File: src/rtl/truth_table_sweeper_if.sv
// Bundle of signals between the truth-table sweep engine and the
// logic that commands it and observes its results.
// - The slave side is the sweeper itself.
// - The master side issues start and the expected table, provides the
//   function output, and reads back the sweep results.
interface truth_table_sweeper_if #(
    parameter int N_IN = 3
);
    localparam int TW = 2 ** N_IN;

    logic            start;
    logic [TW-1:0]   expected;
    logic            f_in;
    logic [N_IN-1:0] vec_out;
    logic            busy;
    logic            done;
    logic [TW-1:0]   table_out;
    logic [N_IN:0]   err_count;
    logic            pass;

    modport master (
        output start,
        output expected,
        output f_in,
        input  vec_out,
        input  busy,
        input  done,
        input  table_out,
        input  err_count,
        input  pass
    );

    modport slave (
        input  start,
        input  expected,
        input  f_in,
        output vec_out,
        output busy,
        output done,
        output table_out,
        output err_count,
        output pass
    );

endinterface

File: src/rtl/truth_table_sweeper.sv
// Truth-table sweep engine.
// - Walks every input combination of an N_IN-input function.
// - Holds each vector for SETTLE_CYC cycles, then captures the function
//   output for one more cycle.
// - Builds the observed truth table and counts the positions that
//   differ from the expected table latched when the sweep started.
module truth_table_sweeper #(
    parameter int N_IN       = 3,
    parameter int SETTLE_CYC = 1
) (
    input  logic                 clk,
    input  logic                 reset,
    truth_table_sweeper_if.slave sweep_bus
);

    localparam int TW    = 2 ** N_IN;
    localparam int ERR_W = N_IN + 1;
    localparam int SW    = (SETTLE_CYC > 1) ? $clog2(SETTLE_CYC) : 1;

    // Last settle count before moving on to capture, and last vector index
    localparam logic [SW-1:0]   SETTLE_LAST = SW'(SETTLE_CYC - 1);
    localparam logic [N_IN-1:0] IDX_LAST    = '1;

    typedef enum logic [1:0] {
        IDLE,
        DRIVE,
        CAPTURE,
        DONE
    } state_t;

    state_t           state_q, state_d;
    logic [N_IN-1:0]  idx_q, idx_d;
    logic [SW-1:0]    settle_q, settle_d;
    logic [TW-1:0]    exp_q, exp_d;
    logic [TW-1:0]    table_q, table_d;
    logic [ERR_W-1:0] err_q, err_d;

    // State and datapath registers; reset clears everything at once, even mid-sweep
    always_ff @(posedge clk or posedge reset) begin
        if (reset) begin
            state_q  <= IDLE;
            idx_q    <= '0;
            settle_q <= '0;
            exp_q    <= '0;
            table_q  <= '0;
            err_q    <= '0;
        end else begin
            state_q  <= state_d;
            idx_q    <= idx_d;
            settle_q <= settle_d;
            exp_q    <= exp_d;
            table_q  <= table_d;
            err_q    <= err_d;
        end
    end

    // Next-state and datapath updates; start is only honoured from IDLE or DONE
    always_comb begin
        state_d  = state_q;
        idx_d    = idx_q;
        settle_d = settle_q;
        exp_d    = exp_q;
        table_d  = table_q;
        err_d    = err_q;

        case (state_q)
            IDLE, DONE: begin
                if (sweep_bus.start) begin
                    exp_d    = sweep_bus.expected;
                    table_d  = '0;
                    err_d    = '0;
                    idx_d    = '0;
                    settle_d = '0;
                    state_d  = DRIVE;
                end
            end
            DRIVE: begin
                if (settle_q == SETTLE_LAST) begin
                    settle_d = '0;
                    state_d  = CAPTURE;
                end else begin
                    settle_d = settle_q + SW'(1);
                end
            end
            CAPTURE: begin
                table_d[idx_q] = sweep_bus.f_in;
                if (sweep_bus.f_in != exp_q[idx_q]) begin
                    err_d = err_q + ERR_W'(1);
                end
                if (idx_q == IDX_LAST) begin
                    state_d = DONE;
                end else begin
                    idx_d   = idx_q + N_IN'(1);
                    state_d = DRIVE;
                end
            end
            default: begin
                state_d = IDLE;
            end
        endcase
    end

    // The vector follows the index, which stays on the last vector once the sweep ends
    assign sweep_bus.vec_out   = idx_q;
    assign sweep_bus.busy      = (state_q == DRIVE) || (state_q == CAPTURE);
    assign sweep_bus.done      = (state_q == DONE);
    assign sweep_bus.table_out = table_q;
    assign sweep_bus.err_count = err_q;
    assign sweep_bus.pass      = (state_q == DONE) && (err_q == '0);

endmodule
File: src/flat_wrapper.sv
// flat-port wrapper written by rule: the top's interface ports become plain ports
module truth_table_sweeper_flat 
#(
    parameter int N_IN       = 3,
    parameter int SETTLE_CYC = 1
)
  (clk, reset, sweep_bus_start, sweep_bus_expected, sweep_bus_f_in, sweep_bus_vec_out, sweep_bus_busy, sweep_bus_done, sweep_bus_table_out, sweep_bus_err_count, sweep_bus_pass);
  truth_table_sweeper_if #(.N_IN(N_IN)) sweep_bus_i ();
  input  logic clk;
  input  logic reset;
  input wire logic [$bits(sweep_bus_i.start)-1:0] sweep_bus_start;
  input wire logic [$bits(sweep_bus_i.expected)-1:0] sweep_bus_expected;
  input wire logic [$bits(sweep_bus_i.f_in)-1:0] sweep_bus_f_in;
  output wire logic [$bits(sweep_bus_i.vec_out)-1:0] sweep_bus_vec_out;
  output wire logic [$bits(sweep_bus_i.busy)-1:0] sweep_bus_busy;
  output wire logic [$bits(sweep_bus_i.done)-1:0] sweep_bus_done;
  output wire logic [$bits(sweep_bus_i.table_out)-1:0] sweep_bus_table_out;
  output wire logic [$bits(sweep_bus_i.err_count)-1:0] sweep_bus_err_count;
  output wire logic [$bits(sweep_bus_i.pass)-1:0] sweep_bus_pass;
  assign sweep_bus_i.start = sweep_bus_start;
  assign sweep_bus_i.expected = sweep_bus_expected;
  assign sweep_bus_i.f_in = sweep_bus_f_in;
  assign sweep_bus_vec_out = sweep_bus_i.vec_out;
  assign sweep_bus_busy = sweep_bus_i.busy;
  assign sweep_bus_done = sweep_bus_i.done;
  assign sweep_bus_table_out = sweep_bus_i.table_out;
  assign sweep_bus_err_count = sweep_bus_i.err_count;
  assign sweep_bus_pass = sweep_bus_i.pass;
  truth_table_sweeper #(.N_IN(N_IN), .SETTLE_CYC(SETTLE_CYC)) u_core (.clk(clk), .reset(reset), .sweep_bus(sweep_bus_i));
endmodule
File: config.mk
export PLATFORM = asap7
export DESIGN_NAME = truth_table_sweeper_flat
export DESIGN_NICKNAME = d
export VERILOG_FILES = /design/src/rtl/truth_table_sweeper_if.sv /design/src/rtl/truth_table_sweeper.sv /design/src/flat_wrapper.sv
export SDC_FILE = /design/constraint.sdc
export NUM_CORES = 1
export LEC_CHECK = 0
export BUFFER_PORTS_ARGS = -buffer_cell BUFx3_ASAP7_75t_R
export CELL_PAD_IN_SITES_DETAIL_PLACEMENT = 1
export CELL_PAD_IN_SITES_GLOBAL_PLACEMENT = 1
export CORE_MARGIN = 2
export CORE_UTILIZATION = 46
export CORNER = WC
export CTS_BUF_LIST = BUFx4_ASAP7_75t_R BUFx8_ASAP7_75t_R
export DETAILED_ROUTE_END_ITERATION = 12
export PLACE_DENSITY_LB_ADDON = 0.08
export SYNTH_ARGS = -nofsm -noshare
export SYNTH_HDL_FRONTEND = slang
export SYNTH_SLANG_ARGS = --single-unit
File: constraint.sdc
# times in ps, capacitances in fF
create_clock -name clk -period 625 [get_ports clk]
set_input_delay 125 -clock clk [delete_from_list [all_inputs] [get_ports clk]]
set_output_delay 125 -clock clk [all_outputs]
set_load 10 [all_outputs]
==> results.py, run 1 <==
metrics = {
    "outcome": {
        "status": "complete, no violations",
    },
    "floorplanning": {
        "coreArea_um2": 47.39,
        "floorplan.die.height_um": 11.12,
        "die_area_um2": 123.6,
        "ioPinCount": 30,
        "floorplan.initialDensity_pct": 49.20,
        "die_x_um": 11.12,
        "core.rowCount": 25,
    },
    "clock_network": {
        "post_cts_resize_count": 0,
        "cts.root.buffer_cell": "BUFx4",
        "cts_setup_buffers": 0,
        "cts_buffers": 3,
        "cts.hold.buffers_added": 0,
        "cts_tree": "built",
        "clk_path_buf_depth": 2,
        "clock_sink_count": 25,
        "h-tree-depth": 1,
        "cts.clk_slew.worst_paths_ps": 40,
        "worst_skew_pair.late_latency_ps": 78,
    },
    "place": {
        "dpl.hpwl_um": 424.2,
        "finalWeightedCongestion": 0.5660,
        "io_port_bufs": 29,
        "dpl_worst_slack_ps": 108.6,
    },
    "timing": {
        "grt_setup_unrepaired": "false",
        "min_period_ps": 555.7,
        "post-route-worst-setup-slack_ps": 69.30,
        "worst_slew_pin_slew_ps": 201.7,
        "finalMaxSlewViolations": 0,
        "max_clock_freq_ghz": 1.800,
        "fin_tns_setup_ps": 0,
        "setup-violations-final": 0,
        "max-slew-margin-rel_pct": 36.98,
        "clock-skew-final_ps": 5.082,
        "hold_viol": 0,
        "final.period_utilization_pct": 88.91,
    },
    "power_and_ir_drop": {
        "power.leakage_uw": 0.3066,
        "power.ir.vdd_worst_v": 0.001640,
        "power_per_cell_area_nw_per_um2": 8999,
    },
    "layout": {
        "nNetsFinal": 242,
        "fill_cells": 379,
        "layout-drive-gt1-share_pct": 31.88,
        "ff_latch_area_um2": 9.477,
        "n_antenna_cell": 0,
        "multi_input_logic_area_um2": 11.62,
        "area.growth.synth_to_final_pct": 19.89,
    },
    "global_routing": {
        "vias_in_the_first_global_route": 1759,
        "globalRouteOverflowTotal": 0,
        "grt_use_total_pct": 5.386,
        "pin_count_of_the_biggest_net_entering_global_routing": 16,
        "first_pass_grt_wire_length_um": 877,
    },
    "detailed_routing": {
        "drtAntennaViolNets": 0,
        "vias": 1810,
        "wl_um": 536,
        "wl_per_cell_um": 1.921,
        "initialDrtViolationCount": 17,
        "firstDrtPassIters": 4,
        "drc": 0,
        "avgViaCountPerCell": 6.487,
    },
    "setup_path": {
        "path_max_fanout": 8,
        "worstSetupEndpointType": "output port",
        "crit_type": "reg -> out",
        "r2r_setup_slack_ps": 103,
        "worst-endpoint-required_ps": 500,
        "worstPathArrival_ps": 431,
        "worst_setup_path_start_kind": "flop",
    },
    "synthesis": {
        "synthTopCellsByArea": "DFFASRHQNx1 (41%), OA21x2 (8.3%), AO21x1 (6.4%), NAND2x1 (4.5%), INVx1 (4.3%)",
        "area_fraction_in_compound_gates_after_synthesis_pct": 24.20,
        "synthDominantAreaCellType": "DFFASRHQNx1",
        "synth.lib_cells_used.distinct": 26,
        "yosysTopAreaCellShare_pct": 40.65,
        "synth.yosys.seq_area_share_pct": 40.65,
        "yosys.area_share.adder_pct": 0,
        "synth_comb_area_leader": "simple AND/OR/NAND/NOR gates",
        "synth_seq_cells": 25,
        "syn_inst": 181,
        "synth_warn": 1,
        "synth_simple_gate_area_share_pct": 24.95,
        "synth-xor-area-share_pct": 0.6879,
        "syn-cell-area_um2": 23.31,
        "syn_avg_cell_area_um2": 0.1288,
    },
    "worst_hold_path": {
        "worstHoldPathType": "in -> reg",
    },
    "run": {
        "drv_cap": 0,
    },
}
through the flow:
| stage | total power (uW) | cell area (um2) | hold slack, ps | utilization [%] | cells |
|---|---|---|---|---|---|
| floorplan | 212.1 | 24.36 | 101.5 | - | 205 |
| global placement | 230.0 | 27.54 | 101.5 | 58.12 | 275 |
| detailed placement | 232.8 | 27.54 | 103.3 | 58.12 | 275 |
| CTS | 252.6 | 27.95 | 58.83 | 58.98 | 279 |
| global route | 261.5 | 27.95 | 59.08 | 58.98 | 279 |
| finish | 251.5 | 27.95 | 58.49 | 58.98 | 279 |
state kept, by name, indices dropped and copies added, names as in the netlist:
signal,cells
u_core.sweep_bus.vec_out,3
u_core.exp_q,8
u_core.sweep_bus.table_out,8
u_core.state_q,2
u_core.sweep_bus.err_count,4
worst max-delay path: stages (launching register included):
cell and delay [ps]:
DFFASRHQNx1 133, BUFx2 64, NOR2x1 37, AND5x1 68
BUFx3 49
cells in the final DEF, fill, tap and decap left out, drive strengths merged, types with 2 or more instances in the layout:
cell type	count
BUF	37
DFFASRHQN	25
TIEHI	25
INV	24
OA21	19
AO21	17
NAND2	12
NOR2	11
AND2	9
OR4	8
OAI21	7
OR3	7
AND3	6
AND4	5
OA211	5
OR5	3
AOI21	2
AO22	2
kinds of logic after synthesis:
| kind of cell | Yosys count |
|---|---|
| DFF | 25 |
| AOI/OAI and AO/OA | 54 |
| buffers and inverters | 37 |
| other | 1 |
| and+or+nand+nor | 63 |
| xor gates and xnor gates | 1 |
layer usage:
layer / GRT usage, % / share of wire [%] / wire, um
M2: 11.39 / 37 / 199
M3: 11.22 / 50 / 266
M4: 1.913 / 9.1 / 49
M5: 1.466 / 3.7 / 20
M6: 0 / 0 / 0
M7: 0 / 0 / 0
cells in the mapped netlist (all sizes together):
cell	number
TIEHI	1
OR5	3
AOI211	1
BUF	13
OA21	19
NOR2	11
DFFASRHQN	25
AO22	2
NAND2	12
XOR2	1
AND5	1
AO21	17
OR4	8
AND2	9
AOI21	2
OR3	7
OR2	1
OA211	5
AND4	5
AOI22	1
AND3	6
OAI21	7
INV	24
worst paths after layout:
path | from | to | cells past startpoint
setup / recovery | u_core.state_q[0]$_DFFE_PP0P_ | sweep_bus_pass | 4
hold / removal | sweep_bus_start | u_core.state_q[1]$_DFFE_PP0P_ | 2
setup reg to reg | u_core.state_q[1]$_DFFE_PP0P_ | u_core.sweep_bus.table_out[0]$_DFFE_PP0P_ | 6
hold reg to reg | u_core.sweep_bus.table_out[6]$_DFFE_PP0P_ | u_core.sweep_bus.table_out[6]$_DFFE_PP0P_ | 2
max in group asynchronous | reset | u_core.sweep_bus.err_count[3]$_DFFE_PP0P_ | 3
min in group asynchronous | reset | u_core.sweep_bus.table_out[0]$_DFFE_PP0P_ | 2
cell type report:
type | instances | area share, %
Clock buffer | 4 | 1.461
Inverter | 24 | 3.808
Multi-Input combinational cell | 118 | 41.58
Sequential cell | 25 | 33.91
Tap cell | 50 | 5.216
Tie cell | 25 | 3.912
Timing Repair Buffer | 33 | 10.12
where the power goes:
part | internal, uW | total (uW) | switching (uW) | leakage (uW)
Combinational | 60.8 | 160 | 98.5 | 0.245
Sequential | 52.5 | 72.0 | 19.4 | 0.0552
Clock | 9.03 | 20.0 | 11.0 | 0.00660
Total | 122 | 252 | 129 | 0.307
No activity file was read; power rests on OpenSTA's default activity.
==> inputs of run 2 (changes only) <==
==> constraint.sdc (replaced) <==
# times in ps, capacitances in fF
create_clock -name clk -period 625 [get_ports clk]
set_input_delay 125 -clock clk [delete_from_list [all_inputs] [get_ports clk]]
set_output_delay 125 -clock clk [all_outputs]
set_load 5 [all_outputs]
==> results.py, run 2 (synthesis results as in run 1) <==
metrics = {
    "clock_network": {
        "h-tree-depth": 1,
        "cts_buffers": 3,
        "post_cts_resize_count": 0,
        "cts.clk_slew.worst_paths_ps": 40,
        "cts_setup_buffers": 0,
        "clk_path_buf_depth": 2,
        "clock_sink_count": 25,
        "cts_tree": "built",
        "worst_skew_pair.late_latency_ps": 80,
        "cts.hold.buffers_added": 0,
        "cts.root.buffer_cell": "BUFx4",
    },
    "global_routing": {
        "pin_count_of_the_biggest_net_entering_global_routing": 16,
        "top_usage_layer": "M3",
        "grt.m2_usage_pct": 10.97,
        "first_pass_grt_wire_length_um": 852,
        "grt_use_total_pct": 5.203,
        "m4_usage_pct": 1.719,
        "vias_in_the_first_global_route": 1785,
        "use_m3_pct": 10.98,
        "globalRouteOverflowTotal": 0,
    },
    "power_and_ir_drop": {
        "p_clk_share_pct": 8.2,
        "netSwitchingPower_uw": 110.4,
        "power.total_uw": 230.8,
        "power_per_cell_area_nw_per_um2": 8271,
        "power.switching_fraction_pct": 47.82,
        "p_int_uw": 120.1,
        "power.ir.vdd_worst_v": 0.002092,
        "comb_power_share_pct": 60.7,
        "share_seq_of_total_power_pct": 31.1,
        "power.leakage_uw": 0.3057,
    },
    "detailed_routing": {
        "wl_um": 529,
        "firstDrtPassIters": 3,
        "initialDrtViolationCount": 67,
        "drtAntennaViolNets": 0,
        "drc": 0,
        "wirelength_m2_um": 203,
        "routed-wl-m4_um": 40,
        "vias": 1803,
        "avgViaCountPerCell": 6.462,
        "wl_per_cell_um": 1.896,
        "m3_wirelength_um": 268,
    },
    "layout": {
        "area.growth.synth_to_final_pct": 19.70,
        "layout.cells.most_common": "BUFx3",
        "nNetsFinal": 242,
        "layout_common_cells": "BUFx3 (29), DFFASRHQNx1 (25), TIEHIx1 (25)",
        "n_antenna_cell": 0,
        "layout-drive-gt1-share_pct": 31.88,
    },
    "timing": {
        "final.period_utilization_pct": 85.63,
        "grt_setup_unrepaired": "false",
        "finalMaxSlewViolations": 0,
        "worst_slew_pin_slew_ps": 193.9,
        "min_period_ps": 535.2,
        "clock-skew-final_ps": 6.641,
        "max-slew-margin-rel_pct": 39.40,
        "setup-violations-final": 0,
        "hold_viol": 0,
        "fin_tns_setup_ps": 0,
        "max_clock_freq_ghz": 1.868,
    },
    "outcome": {
        "status": "complete, no violations",
    },
    "setup_path": {
        "path_cells": "BUFx2 -> NOR2x1 -> AND5x1 -> BUFx3",
        "crit_path_largest_cell_delay_ps": 125,
        "worst-endpoint-required_ps": 500,
        "crit_type": "reg -> out",
        "path_max_fanout": 9,
        "worstSetupEndpointType": "output port",
        "worst_setup_path_start_kind": "flop",
        "critical_path.slowest_cell": "DFFASRHQNx1",
        "worstPathArrival_ps": 410,
    },
    "worst_hold_path": {
        "worstHoldPathType": "in -> reg",
    },
    "place": {
        "io_port_bufs": 29,
        "finalWeightedCongestion": 0.5439,
        "dpl.hpwl_um": 418.2,
    },
    "floorplanning": {
        "ioPinCount": 30,
        "die_area_um2": 123.6,
        "coreArea_um2": 47.39,
        "floorplan.initialDensity_pct": 49.20,
        "die_x_um": 11.12,
        "floorplan.die.height_um": 11.12,
        "core.rowCount": 25,
    },
    "run": {
        "drv_cap": 0,
    },
}
-- run 2: final cells by class --
cell class,instances,area (um2)
clock buffers,3,0.3062
inverters,24,1.064
fillers,381,19.48
well taps,50,1.458
flip-flops and latches,25,9.477
clock inverters,1,0.05832
multi-input cells,118,11.62
tie cells,25,1.094
repair buffers,33,2.829
-- run 2: path summary, 6_finish.rpt --
kind	startpoint	end	slack (ps)	depth (start not counted)
min in group asynchronous	reset	u_core.sweep_bus.table_out[0]$_DFFE_PP0P_	71	2
worst max register to register	u_core.sweep_bus.vec_out[1]$_DFFE_PP0P_	u_core.sweep_bus.err_count[2]$_DFFE_PP0P_	101	6
max in group asynchronous	reset	u_core.sweep_bus.err_count[3]$_DFFE_PP0P_	417	3
worst max-delay path	u_core.state_q[0]$_DFFE_PP0P_	sweep_bus_pass	90	4
worst min-delay path	sweep_bus_start	u_core.state_q[1]$_DFFE_PP0P_	57	2
worst min register to register	u_core.sweep_bus.table_out[6]$_DFFE_PP0P_	u_core.sweep_bus.table_out[6]$_DFFE_PP0P_	102	2
-- run 2: worst max-delay path, delay by kind of cell, from the launching register on --
kind | cells | cell delay (ps)
flip-flops | 1 | 125
buffers and inverters | 2 | 103
AND/OR/NAND/NOR | 2 | 103
-- run 2: power by group through the flow --
stage,sequential (uW),clock [uW],combinational (uW)
after floorplan,61.3,0,131
after global placement,72.0,0,138
after detailed placement,72.9,0,141
after CTS,71.9,18.7,141
after global routing,73.4,19.9,147
final,71.9,18.9,140
-- run 2: per-stage QoR --
stage	setup slack, ps	cell area (um2)	hold WS (ps)	std cells	utilization (%)
6_report	89.78	27.91	57.24	279	58.89
5_1_grt	76.32	27.91	56.54	279	58.89
4_1_cts	87.76	27.91	57.10	279	58.89
3_5_place_dp	109.1	27.54	103.4	275	58.12
3_3_place_gp	122.6	27.54	101.5	275	58.12
2_1_floorplan	166.9	24.36	101.5	205	-
-- run 2: metal layers --
| metal | vias to the layer above | share of wire [%] |
|---|---|---|
| M1 | 689 | - |
| M2 | 1010 | 38 |
| M3 | 84 | 51 |
| M4 | 20 | 7.6 |
| M5 | 0 | 3.2 |
| M6 | 0 | 0 |
| M7 | - | 0 |
